**src/rtl/cache_types_pkg.sv**
```systemverilog
// Shared types and helpers for the L1-to-L2 request path.
package cache_types_pkg;

    typedef enum logic [1:0] {IDLE, BUSY, RECOVER} arb_state_t;
    typedef enum logic {CLIENT_I, CLIENT_D} client_t;

    localparam int unsigned LINE_OFFSET_BITS = 5;

    // Clears the byte-within-line offset so L2 only ever sees line addresses.
    function automatic logic [31:0] line_align(input logic [31:0] addr);
        return addr & ~((32'd1 << LINE_OFFSET_BITS) - 32'd1);
    endfunction

endpackage

```
**src/rtl/arb_rr_select.sv**
```systemverilog
// Round-robin pick between the I-cache and D-cache request lines.
module arb_rr_select
    import cache_types_pkg::*;
(
    input  logic    req_i,
    input  logic    req_d,
    input  client_t last_grant,
    output client_t grant,
    output logic    valid
);

    // On a tie the client that was not served last wins, so neither can starve.
    always_comb begin
        valid = req_i | req_d;
        grant = CLIENT_I;
        if (req_i && req_d) begin
            grant = (last_grant == CLIENT_I) ? CLIENT_D : CLIENT_I;
        end else if (req_d) begin
            grant = CLIENT_D;
        end
    end

endmodule

```
**src/rtl/l1_l2_arbiter.sv**
```systemverilog
// Merges I-cache and D-cache line traffic onto the single l2_cache port,
// one latched transaction at a time, and steers the L2 response back.
module l1_l2_arbiter
    import cache_types_pkg::*;
#(
    parameter int s_line       = 256,
    parameter bit DCACHE_FIRST = 1'b1
) (
    input  logic              clk,
    input  logic              rst,

    input  logic              icache_read,
    input  logic [31:0]       icache_address,
    output logic [s_line-1:0] icache_rdata,
    output logic              icache_resp,

    input  logic              dcache_read,
    input  logic              dcache_write,
    input  logic [s_line-1:0] dcache_wdata,
    input  logic [31:0]       dcache_address,
    output logic [s_line-1:0] dcache_rdata,
    output logic              dcache_resp,

    output logic              l2_read,
    output logic              l2_write,
    output logic [s_line-1:0] l2_wdata,
    output logic [31:0]       l2_address,
    input  logic [s_line-1:0] l2_rdata,
    input  logic              l2_resp
);

    localparam client_t RESET_LAST_GRANT = DCACHE_FIRST ? CLIENT_I : CLIENT_D;

    arb_state_t        state;
    client_t           last_grant;
    client_t           grant_q;
    client_t           sel_grant;
    logic              sel_valid;
    logic              responding;
    logic [s_line-1:0] icache_rdata_q;
    logic [s_line-1:0] dcache_rdata_q;

    arb_rr_select u_select (
        .req_i      (icache_read),
        .req_d      (dcache_read | dcache_write),
        .last_grant (last_grant),
        .grant      (sel_grant),
        .valid      (sel_valid)
    );

    // A response only counts while a transaction is actually outstanding.
    assign responding  = (state == BUSY) && l2_resp && !rst;
    assign icache_resp = responding && (grant_q == CLIENT_I);
    assign dcache_resp = responding && (grant_q == CLIENT_D);

    assign icache_rdata = icache_resp ? l2_rdata : icache_rdata_q;
    assign dcache_rdata = dcache_resp ? l2_rdata : dcache_rdata_q;

    always_ff @(posedge clk) begin
        if (rst) begin
            state          <= IDLE;
            last_grant     <= RESET_LAST_GRANT;
            grant_q        <= CLIENT_I;
            l2_read        <= 1'b0;
            l2_write       <= 1'b0;
            l2_address     <= '0;
            l2_wdata       <= '0;
            icache_rdata_q <= '0;
            dcache_rdata_q <= '0;
        end else begin
            case (state)
                IDLE: begin
                    if (sel_valid) begin
                        grant_q <= sel_grant;
                        state   <= BUSY;
                        if (sel_grant == CLIENT_D) begin
                            // A read+write collision is forwarded as a writeback.
                            l2_address <= line_align(dcache_address);
                            l2_wdata   <= dcache_wdata;
                            l2_write   <= dcache_write;
                            l2_read    <= ~dcache_write;
                        end else begin
                            l2_address <= line_align(icache_address);
                            l2_read    <= 1'b1;
                            l2_write   <= 1'b0;
                        end
                    end
                end
                BUSY: begin
                    if (l2_resp) begin
                        l2_read    <= 1'b0;
                        l2_write   <= 1'b0;
                        last_grant <= grant_q;
                        state      <= RECOVER;
                        if (grant_q == CLIENT_I) begin
                            icache_rdata_q <= l2_rdata;
                        end else begin
                            dcache_rdata_q <= l2_rdata;
                        end
                    end
                end
                RECOVER: begin
                    state <= IDLE;
                end
                default: begin
                    state <= IDLE;
                end
            endcase
        end
    end

    a_dcache_single_op: assert property (
        @(posedge clk) disable iff (rst) !(dcache_read && dcache_write)
    );

endmodule

```
**config.mk**
```make
export PLATFORM = ihp-sg13g2
export DESIGN_NAME = l1_l2_arbiter
export DESIGN_NICKNAME = d
export VERILOG_FILES = /design/src/rtl/cache_types_pkg.sv /design/src/rtl/arb_rr_select.sv /design/src/rtl/l1_l2_arbiter.sv
export SDC_FILE = /design/constraint.sdc
export NUM_CORES = 1
export LEC_CHECK = 0
export BUFFER_PORTS_ARGS = -buffer_cell sg13g2_buf_2
export CAP_MARGIN = 20
export CORE_AREA = 35 35 435 438
export CTS_BUF_LIST = sg13g2_buf_8
export DETAILED_ROUTE_END_ITERATION = 12
export DIE_AREA = 0 0 470 473
export GPL_ROUTABILITY_DRIVEN = 0
export PLACE_DENSITY = 0.73
export SLEW_MARGIN = 20
export SYNTH_ARGS = -nofsm -noshare
export SYNTH_HDL_FRONTEND = slang
export SYNTH_SLANG_ARGS = --single-unit
```
**constraint.sdc**
```tcl
create_clock -name clk -period 2.9 [get_ports clk]
set_input_delay 0.145 -clock clk [delete_from_list [all_inputs] [get_ports clk]]
set_output_delay 0.145 -clock clk [all_outputs]
set_load 0.1 [all_outputs]
```
# Word level (Yosys, flattened, before mapping)
# Cells that the tools add are included.
# word_totals
latch_bits	0
mem_count	0
regBits	806
mem_bits_rw	0
romBits	0
# op_classes
n_bitwise	4
mul	0
magnitude_cmp	0
add_sub_neg	0
n_div	0
muxes	16
n_reduce_logical	15
n_shift	0
eq_ne	3
# ops
op	count
two-way mux 256 bit	2
two-way mux 32 bit	1
AND reduction 3 bit	4
two-way mux 1 bit	8
AND reduction 2 bit	3
logical AND 1 bit	5
two-way mux 2 bit	2
inequality test 2 bit, second input constant	2
one-hot mux 1 bit (2 select lines)	2
one-hot mux 2 bit (2 select lines)	1
== test 2 x 1 -> 1 bit, second input constant	1
logical NOT 2 bit	1
NOT 1 bit	2
bitwise OR 1 bit	2
nonzero test 2 bit	1
logical NOT 1 bit	1

# Longest topological paths before layout
# Gate-level depths: netlist of the first run.
# depth
ltp_word	6
mapped_depth	8
ltp_nobuf	4

# By module
# From an unflattened synthesis of the first run, not the netlist that was laid out.
# unflattened
cells_unflattened	4420
hier_area_um2	75994.3
# modules_own_cells
mod	area_each_um2	cells_per_inst	n_inst
l1_l2_arbiter	75970.7	4417	1
arb_rr_select	23.6	3	1

# Least setup slack after synthesis of the first run
# OpenSTA, ideal clock, no wires.
# synth_timing
kind	register to output
start	reg state[1]
end	out icache_rdata[100]
required_time_ns	2.755
path_buffers	5
stages_incl_launch_ff	9
arrival_ns	1.221
path_slack_ns	1.534
path_cell_list	dfrbpq_1 > nand3b_1 > buf_4 > nor3_2 > buf_8 > buf_16 > buf_16 > buf_16 > mux2_1
# synth_via
elab_chain_cells	5
# synth_rtl
element	line_no	rtl
start, declared	l1_l2_arbiter.sv:34	arb_state_t state;
start signal, assigned	l1_l2_arbiter.sv:61	state <= IDLE;
start signal, assigned	l1_l2_arbiter.sv:75	state <= BUSY;
start signal, assigned	l1_l2_arbiter.sv:94	state <= RECOVER;
== test 2 x 1 -> 1 bit	l1_l2_arbiter.sv:52	assign responding = (state == BUSY) && l2_resp && !rst;
logical AND 1 bit (2 in a row)	l1_l2_arbiter.sv:52	
logical AND 1 bit	l1_l2_arbiter.sv:53	assign icache_resp = responding && (grant_q == CLIENT_I);
two-way mux 256 bit	l1_l2_arbiter.sv:56	assign icache_rdata = icache_resp ? l2_rdata : icache_rdata_q;
end, declared	l1_l2_arbiter.sv:14	output logic [s_line-1:0] icache_rdata,
# Every way passes these cells.

# Final worst setup path of the first run
# layout_timing
start	in l2_resp
end	out dcache_rdata[67]
# layout_via
elab_chain_cells	4
# layout_rtl
element	line_no	rtl
start, declared	l1_l2_arbiter.sv:29	input logic l2_resp
logical AND 1 bit (2 in a row)	l1_l2_arbiter.sv:52	
logical AND 1 bit	l1_l2_arbiter.sv:54	assign dcache_resp = responding && (grant_q == CLIENT_D);
two-way mux 256 bit	l1_l2_arbiter.sv:57	assign dcache_rdata = dcache_resp ? l2_rdata : dcache_rdata_q;
end, declared	l1_l2_arbiter.sv:21	output logic [s_line-1:0] dcache_rdata,
# Every way passes these cells.

==> results of run 1 <==
## cell type report
class | count | area [um^2]
diodes | 1 | 5.44
clock buffers | 129 | 3040
clock inverters | 2 | 23.6
fillers | 7364 | 57100
inverters | 28 | 152
multi-input cells | 2416 | 27600
flip-flops and latches | 801 | 39200
tie cells | 806 | 5850
repair buffers | 2361 | 25700
## metrics by stage
step / setup slack (ps) / std cells / utilization / total power, W / area [um^2]
2_1_floorplan: 1530 / 4336 / - / 0.0196 / 78700
4_1_cts: 319 / 6543 / 0.640 / 0.0276 / 102000
5_1_grt: 98.8 / 6543 / 0.640 / 0.0284 / 102000
3_5_place_dp: 753 / 5844 / 0.562 / 0.0210 / 89200
6_report: 407 / 6544 / 0.640 / 0.0277 / 102000
3_3_place_gp: 798 / 5844 / 0.562 / 0.0209 / 89200
## layout by cell type (no fill, tap or decap), types with 2 or more instances in the layout
cell type / instances
buf_2: 1369
dfrbpq_1: 801
tiehi: 801
dlygate4sd3_1: 568
nand2_1: 543
and2_1: 514
mux2_1: 512
a21o_1: 512
buf_1: 395
a21oi_1: 286
buf_8: 136
inv_1: 29
a221oi_1: 28
buf_16: 20
nor2_1: 9
tielo: 5
nor3_2: 2
nand3_1: 2
nor2b_1: 2
buf_4: 2
## cells in the mapped netlist (all sizes together)
master / n / area [um^2]
a21o: 512 / 6500
nor4: 1 / 21.8
a221oi: 28 / 406
nand3: 2 / 18.1
nand3b: 1 / 12.7
nor2b: 2 / 18.1
dfrbpq: 801 / 39200
nor3: 3 / 41.7
nand2: 543 / 3940
nor2: 9 / 65.3
and2: 514 / 4660
o21ai: 1 / 9.07
tiehi: 1 / 7.26
buf: 285 / 5840
mux2: 512 / 9290
tielo: 1 / 7.26
inv: 28 / 152
or2: 1 / 9.07
nand2b: 1 / 9.07
a21oi: 286 / 2590
## sequential cells by signal, summed over array words and instances, names as in the netlist
| register | cells |
|---|---|
| icache_rdata_q | 256 |
| state | 2 |
| l2_read | 1 |
| l2_address | 27 |
| dcache_rdata_q | 256 |
| last_grant | 1 |
| l2_write | 1 |
| grant_q | 1 |
| l2_wdata | 256 |
## metal layers
metal / up-vias / wire, um / track usage
Metal1: 17815 / - / -
Metal2: 18102 / 121000 / 0.329
Metal3: 1766 / 118000 / 0.238
Metal4: 58 / 19000 / 0.0192
Metal5: - / 1130 / 0.00154
## final timing paths
check	to	slack, ps	start
setup / recovery	dcache_rdata[67]	410	l2_resp
hold reg to reg	l2_wdata[1]	300	l2_wdata[1]
setup reg to reg	dcache_rdata_q[41]	760	state[1]
hold / removal	dcache_rdata_q[99]	70	l2_rdata[99]
## worst min-delay path: cells and delay by family
family	cells	cell delay, ps
AOI/OAI and AO/OA	1	70
and+or+nand+nor	1	90
buffers and inverters	1	120
## power breakdown
part	switching, W	total [W]	internal [W]
Sequential	0.000212	0.0159	0.0157
Combinational	0.00404	0.00565	0.00161
Clock	0.00292	0.00620	0.00327
## cells by family (layout without fill, tap and decap cells)
logic type             count (synthesis)  in the layout  synth area share
AO/OA/AOI/OAI                        827            827             0.131
buffers and inverters                313           2520            0.0823
flip-flops                           801            801             0.539
multiplexers                         512            512             0.128
other                                  2            807          0.000199
AND/OR/NAND/NOR                     1077           1077             0.121
==> flow_summary_export.csv, run 1 <==
group,metric,value,unit
critical_path,path_depth,11,
cts,clkSlewWorstSetupHoldPaths,30,ps
critical_path,critical_path.slowest_cell,"dlygate4sd3_1",
sta,post-route-period-util,0.860,
critical_path,critical_path.most_common_cell,"buf_1",
critical_path,start_kind,"input pin",
pwr,power.density,273,nW/um^2
pwr,ir_drop,13.8,mV
sta,fin_skew,15.5,ps
cts,insertion_delay,410,ps
critical_path,crit_type,"input pin to primary output",
sta,drv_fanout,1,
die,dieArea,222000,um^2
sta,drv_slew,0,
cts,ctsHoldBuffers,568,
cts,clockRootBuffer,"buf_8",
routing,num_vias,37741,
routing,routedWlPerCell,39.7,um
global_route,first_global_vias,37977,
routing,drc,0,
routing,dr.pass1.iters,5,
layout,area_growth,39.4,%
sta,worst_pin_slew,774,ps
synthesis,syn_avg_cell_area,20.6,um^2
cts,clk_path_buf_depth,3,
die,coreArea,159000,um^2
synthesis,ys_ff_latch,801,
critical_path,cp_slowest_stage_delay,400,ps
critical_path,cp-end-kind,"primary output",
sta,timing_hold_violations_final,0,
placed_design,port_buffers,1370,
critical_path,cp_num_buf_inv,8,
layout,layout-drive-gt1-share,0.234,
critical_path,cp.arrival,2350,ps
cts,htreeDepth,4,
cts,post-cts-setup-buffer-count,0,
critical_path,path_cells,"dlygate4sd3_1 -> buf_2 -> nand3b_1 -> nor3_2 -> buf_8 -> buf_8 -> buf_1 -> buf_1 -> buf_1 -> mux2_1 -> buf_2",
placed_design,dpl.hpwl,207000,um
die,io_pins,1386,
cts,ctsResizeCount,0,
global_route,grtUsageTotal,0.144,
sta,hold_slack,71.8,ps
die,initial_utilization,0.459,
worst_hold_path,hold_path_class,"input pin to flip-flop",
cts,clock-sinks,801,
sta,tns,0,ps
die,taps,0,
routing,postRouteWirelength,260000,um
cts,cts_tree,"done",
cts,numCtsBuffers,118,
routing,viasPerCell,5.77,
die,fp.dieW,470,um
global_route,grt_pass1_wl,350000,um
status,status,"finished with violations",
synthesis,syn-cell-area,72900,um^2
global_route,antenna_found_initial,7,
critical_path,worstRegToRegCells,7,
synthesis,yosys.cell_types.count,25,
layout,fin_nets,7114,
global_route,gr-total-overflow,0,
critical_path,path_delay_family,"buffers and inverters",
sta,rsz0062_at_grt,"no",
sta,fmax,0.401,GHz
status,violations,"fanout limit",
worst_hold_path,hold_depth,3,
synthesis,synth_cells,3532,
routing,antenna_left,0,
pwr,p_leak,4420,nW
die,die_h,473,um
critical_path,worst_ep_required_time,2760,ps
sta,relSlewSlack,0.691,
job,max-cap-violations,0,
sta,setup_viol,0,
synthesis,yosysWarnings,1,
global_route,grt_max_degree,17,
routing,drt_iter0_drc,3135,
sta,period_minus_slack,2490,ps
synthesis,seq_area_frac_synth,0.539,
die,rows,105,
critical_path,path_max_fanout,8,
No activity file was read; power rests on OpenSTA's default activity.
==> run 2: changes to the inputs <==
- CORE_AREA: 35 35 435 438 -> 35 35 493 496
- DIE_AREA: 0 0 470 473 -> 0 0 528 531
- PLACE_DENSITY: 0.73 -> not set
==> run 2 against run 1 <==
  * The run still ends with fanout limit unresolved
  * Routed wire length up 1.3%
  * Fmax shrank 3.5%
  * Core utilization shrank 12 points
  * Cell area up 6.5%
  * Global-route usage down 2.8 points
  * Clock skew fell by 1.9 ps
  * Highest routed layer unchanged
==> flow_summary_export.csv, run 2 (synthesized netlist as in run 1, its figures left out) <==
group,metric,value,unit
critical_path,path_max_fanout,8,
pwr,ir_drop,9.83,mV
die,coreArea,209000,um^2
placed_design,dpl.hpwl,217000,um
sta,drv_slew,0,
critical_path,reg2reg_slack,900,ps
cts,numCtsBuffers,118,
critical_path,worst_ep_required_time,2760,ps
die,initial_utilization,0.348,
routing,antenna_left,0,
cts,post-cts-setup-buffer-count,0,
sta,period_minus_slack,2580,ps
routing,drc,0,
sta,setup_viol,0,
layout,fill_cells,11088,
critical_path,cp_slowest_stage_delay,330,ps
cts,clockRootBuffer,"buf_8",
critical_path,regToRegStartpoint,"state[1]",
sta,relSlewSlack,0.778,
cts,clkSlewWorstSetupHoldPaths,40,ps
placed_design,port_buffers,1370,
critical_path,cp-end-kind,"primary output",
sta,tns,0,ps
global_route,first_global_vias,38623,
cts,htreeDepth,4,
status,status,"finished with violations",
layout,seq_area,39200,um^2
die,taps,0,
critical_path,start_kind,"flip-flop",
routing,viasPerCell,5.55,
sta,worst_pin_slew,557,ps
pwr,power.density,261,nW/um^2
die,die_h,531,um
layout,multi_input_area,27600,um^2
sta,fin_ws,318,ps
status,violations,"fanout limit",
global_route,grt_pass1_wl,356000,um
job,max-cap-violations,0,
sta,drv_fanout,1,
routing,num_vias,36397,
sta,rsz0062_at_grt,"no",
critical_path,critical_path.slowest_cell,"nand3b_1",
critical_path,path_depth,9,
worst_hold_path,hold_path_class,"input pin to flip-flop",
critical_path,path_cells,"nand3b_1 -> nor3_2 -> buf_8 -> buf_8 -> buf_1 -> buf_1 -> buf_1 -> mux2_1 -> buf_2",
layout,post-route-util,0.517,
critical_path,cp.arrival,2440,ps
layout,fin_nets,7127,
layout,layout-drive-gt1-share,0.234,
cts,clock-sinks,801,
routing,wl_metal4,8630,um
global_route,gr-total-overflow,0,
routing,drt_iter0_drc,2372,
sta,fin_skew,13.6,ps
global_route,grtUsageTotal,0.116,
sta,post-route-period-util,0.890,
placed_design,dp_slack,778,ps
die,rows,121,
layout,layout_common_cells,"1195 x buf_2, 801 x dfrbpq_1, 801 x tiehi",
cts,cts_tree,"done",
global_route,antenna_found_initial,26,
critical_path,rr_endpoint,"icache_rdata_q[112]",
routing,dr.pass1.iters,5,
critical_path,startpoint,"state[1]",
routing,wl_metal2,113000,um
die,io_pins,1386,
global_route,grt_max_degree,17,
critical_path,crit_type,"flip-flop to primary output",
routing,postRouteWirelength,263000,um
sta,timing_hold_violations_final,0,
critical_path,cp-endpoint,"icache_rdata[251]",
layout,final_common_cell,"buf_2",
worst_hold_path,hold_depth,5,
layout,reg_top3,"dcache_rdata_q (256), icache_rdata_q (256), l2_wdata (256)",
critical_path,worstRegToRegCells,8,
sta,fmax,0.387,GHz
die,fp.dieW,528,um
cts,clk_path_buf_depth,3,
cts,insertion_delay,420,ps
pwr,p_leak,7360,nW
critical_path,path_delay_family,"buffers and inverters",
layout,area_growth,48.6,%
critical_path,critical_path.most_common_cell,"buf_1",
routing,routedWlPerCell,40.1,um
routing,metal3WireLength,139000,um
critical_path,cp_num_buf_inv,6,
die,dieArea,280000,um^2
-- run 2: area by class of cell --
class,instances,area share
Antenna cell,1,0.0000503
Clock buffer,129,0.0281
Clock inverter,6,0.000319
Inverter,28,0.00141
Multi-Input combinational cell,2416,0.255
Sequential cell,801,0.363
Tie cell,806,0.0540
Timing Repair Buffer,2374,0.298
-- run 2: tightest hold or removal path, stage by stage --
cell     delay (ps)
buf_2            70
nor2_1           90
nor4_2          130
nand2_1          90
a21oi_1          60
-- run 2: repair_timing --
item                                   CTS  global route
setup endpoints to repair                0             0
endpoints found under the hold margin  799             4
hold buffers                           568             2
gates resized for setup                  0             0
-- run 2: power breakdown --
group | internal, W | total [W] | switching, W
logic | 0.00202 | 0.00612 | 0.00410
registers | 0.0157 | 0.0159 | 0.000203
clock network | 0.00327 | 0.00624 | 0.00296
total | 0.0210 | 0.0282 | 0.00726
-- run 2: per-stage QoR --
| step | instance area (um^2) | std cells | total power (W) | hold WS (ps) |
|---|---|---|---|---|
| finish | 108000 | 6561 | 0.0282 | 208 |
| global route | 108000 | 6561 | 0.0289 | 142 |
| CTS | 108000 | 6558 | 0.0282 | 1.32 |
| detailed placement | 95800 | 5855 | 0.0215 | 290 |
| global placement | 95800 | 5855 | 0.0214 | 286 |
| floorplan | 78700 | 4336 | 0.0196 | 228 |
-- run 2: per-layer routing --
layer / global-route usage / part of all wire / up-vias
Metal3: 0.225 / 0.53 / 1125
Metal5: 0.00259 / 0.0087 / -
Metal1: - / - / 17853
Metal4: 0.00430 / 0.033 / 104
Metal2: 0.234 / 0.43 / 17315
-- run 2: worst min path at each step --
stage                                to          start
after floorplan                 l2_read   dcache_write
after global placement    l2_wdata[133]  l2_wdata[133]
after detailed placement  l2_wdata[222]  l2_wdata[222]
after CTS                      l2_write            rst
after global routing      l2_wdata[233]    dcache_read
final                     l2_wdata[245]    dcache_read
==> run 3: changes to the inputs <==
- ABC_AREA: not set -> 1
- CORE_AREA: 35 35 493 496 -> 35 35 515 518
- DIE_AREA: 0 0 528 531 -> 0 0 550 553
- clock period: 2.9 -> 3.3 ns (I/O delays scaled with it)
==> run 3 against run 2 <==
  * The run still ends with fanout limit unresolved
  * Clock power down 11%
  * Synthesized cell count grew 41%
  * Clock skew grew 7.2 ps
  * Sequential share of layout area fell by 2.1 points
  * Count of clock-buffer cells in the layout is 2 higher
  * Core utilization shrank 1.7 points
  * Area after synthesis is 9.8% higher
  * Non-clock buffer count up 134
  * Critical path type is now input pin to primary output
  * Largest power group unchanged
==> flow_summary_export.csv, run 3 <==
group,metric,value,unit
synthesis,ys_ff_latch,801,
routing,antenna_left,0,
cts,htreeDepth,4,
sta,fmax,0.353,GHz
cts,clock-sinks,801,
pwr,power.density,225,nW/um^2
routing,metal3WireLength,142000,um
cts,insertion_delay,440,ps
global_route,first_global_vias,44583,
sta,post-route-period-util,0.859,
sta,relSlewSlack,0.661,
layout,reg_top3,"dcache_rdata_q (256), icache_rdata_q (256), l2_wdata (256)",
cts,cts_tree,"done",
layout,fin_nets,8631,
placed_design,port_buffers,1370,
die,die_h,553,um
layout,final_common_cell,"nand2_1",
cts,clk_path_buf_depth,3,
job,max-cap-violations,0,
layout,multi_input_area,32600,um^2
pwr,p_comb_frac,0.239,
synthesis,synth.area.top_cells,"dfrbpq_1 49%, nand2_1 12%, nand2_2 11%",
synthesis,yosysWarnings,1,
critical_path,cp_slowest_stage_delay,410,ps
cts,numCtsBuffers,119,
pwr,internal_power,0.0187,W
critical_path,cp.arrival,2670,ps
routing,drc,0,
pwr,p_sw,0.00714,W
synthesis,syn-cell-area,80000,um^2
die,fp.dieW,550,um
synthesis,synth_comb_area_leader,"simple AND/OR/NAND/NOR gates",
critical_path,critical_path.most_common_cell,"buf_1",
layout,layout-drive-gt1-share,0.291,
routing,routedWlPerCell,36.5,um
die,initial_utilization,0.347,
global_route,grt_pass1_wl,400000,um
synthesis,synth_most_common_cell,"nand2_1",
die,coreArea,230000,um^2
placed_design,dpl-instance-area,103000,um^2
routing,wl_metal2,132000,um
critical_path,start_kind,"input pin",
synthesis,synth_top_area_frac,0.491,
critical_path,crit_type,"input pin to primary output",
placed_design,dpl.hpwl,240000,um
synthesis,yosys.cell_types.count,20,
synthesis,synth_top_flop_cell,"dfrbpq_1",
routing,viasPerCell,5.46,
cts,clkSlewWorstSetupHoldPaths,30,ps
status,status,"finished with violations",
cts,clockRootBuffer,"buf_8",
routing,drt_iter0_drc,3305,
layout,seq_area,39200,um^2
synthesis,synth_top_area_cell,"dfrbpq_1",
sta,drv_fanout,1,
critical_path,path_cells,"dlygate4sd3_1 -> buf_2 -> inv_2 -> buf_2 -> buf_1 -> buf_1 -> buf_1 -> buf_1 -> buf_1 -> buf_1 -> nand3_1 -> nand2_2 -> buf_2",
synthesis,seq_area_frac_synth,0.491,
sta,fin_skew,20.8,ps
routing,dr.pass1.iters,6,
global_route,antenna_found_initial,3,
synthesis,yosys.area_share.simple,0.406,
critical_path,path_max_fanout,8,
synthesis,yosys-mux-area-fraction,0,
routing,wl_metal4,18800,um
sta,setup_viol,0,
pwr,ir_drop,11.8,mV
sta,rsz0062_at_grt,"no",
sta,period_minus_slack,2840,ps
worst_hold_path,hold_path_class,"input pin to flip-flop",
status,violations,"fanout limit",
global_route,grt_max_degree,17,
synthesis,syn_avg_cell_area,16.0,um^2
critical_path,cp-end-kind,"primary output",
global_route,gr-total-overflow,0,
pwr,swShare,0.276,
global_route,grtUsageTotal,0.120,
pwr,seqPwrFrac,0.545,
synthesis,synth_cells,4985,
sta,worst_pin_slew,849,ps
sta,timing_hold_violations_final,0,
sta,drv_slew,0,
layout,layout_common_cells,"1339 x nand2_1, 1175 x buf_2, 802 x nand2_2",
synthesis,ys_top_cells_by_count,"1339 x nand2_1, 802 x nand2_2, 801 x dfrbpq_1, 799 x nand3_1, 543 x nor2_1",
cts,ctsResizeCount,0,
layout,fill_cells,12888,
routing,postRouteWirelength,294000,um
pwr,p_leak,8260,nW
die,taps,0,
pwr,power.share.clock,0.215,
layout,postLayoutCellArea,115000,um^2
synthesis,synth_compound_area_frac,0.000567,
die,dieArea,304000,um^2
critical_path,critical_path.slowest_cell,"dlygate4sd3_1",
routing,num_vias,44060,
critical_path,worst_ep_required_time,3130,ps
die,io_pins,1386,
sta,tns,0,ps
synthesis,synth-xor-area-share,0,
die,rows,127,
layout,area_growth,43.8,%
-- run 3: what timing repair did --
item | CTS | global route
setup buffers | 0 | 0
endpoints found under the hold margin | 801 | 2
hold buffers | 569 | 1
-- run 3: power by group through the flow --
stage	sequential [W]	combinational [W]	clock [W]
floorplan	0.0155	0.00261	0
global placement	0.0142	0.00557	0
detailed placement	0.0142	0.00560	0
CTS	0.0141	0.00609	0.00559
global route	0.0141	0.00646	0.00596
finish	0.0141	0.00619	0.00557
-- run 3: layout make-up --
type	count	share of cell area
Clock inverter	6	0.000331
Tie cell	806	0.0509
Timing Repair Buffer	2508	0.297
Clock buffer	131	0.0269
Antenna cell	2	0.0000947
Sequential cell	801	0.341
Inverter	10	0.000552
Multi-Input combinational cell	3803	0.283
-- run 3: logic make-up after synthesis --
logic type / Yosys count
flops: 801
compound gates: 5
simple gates: 3798
buf+inv: 379
other cells: 2
-- run 3: per-stage QoR --
stage / instances / hold slack [ps] / power [W] / setup WS (ps) / utilization
6_report: 8067 / 153 / 0.0259 / 465 / 0.500
5_1_grt: 8066 / 60.0 / 0.0265 / 59.8 / 0.500
4_1_cts: 8064 / 1.28 / 0.0258 / 281 / 0.499
3_5_place_dp: 7358 / 279 / 0.0198 / 817 / 0.446
3_3_place_gp: 7357 / 275 / 0.0198 / 802 / 0.446
2_1_floorplan: 5789 / 265 / 0.0181 / 1840 / -
-- run 3: path summary, 6_finish.rpt --
path	startpoint	end	slack, ps	depth (start not counted)
hold reg to reg	icache_rdata_q[239]	icache_rdata_q[239]	290	2
setup / recovery	rst	dcache_rdata[131]	460	13
setup reg to reg	state[0]	icache_rdata_q[192]	1040	10
hold / removal	dcache_read	l2_read	150	5
-- run 3: metal layers --
metal | part of all wire | global-route usage | vias up
Metal4 | 0.064 | 0.0147 | 89
Metal1 | - | - | 21689
Metal2 | 0.45 | 0.260 | 20543
Metal5 | 0.0071 | 0.00266 | -
Metal3 | 0.48 | 0.209 | 1739
-- run 3: critical path, delay by kind of cell --
kind	cells	cell delay, ps
buffers and inverters	11	2260
and+or+nand+nor	2	230
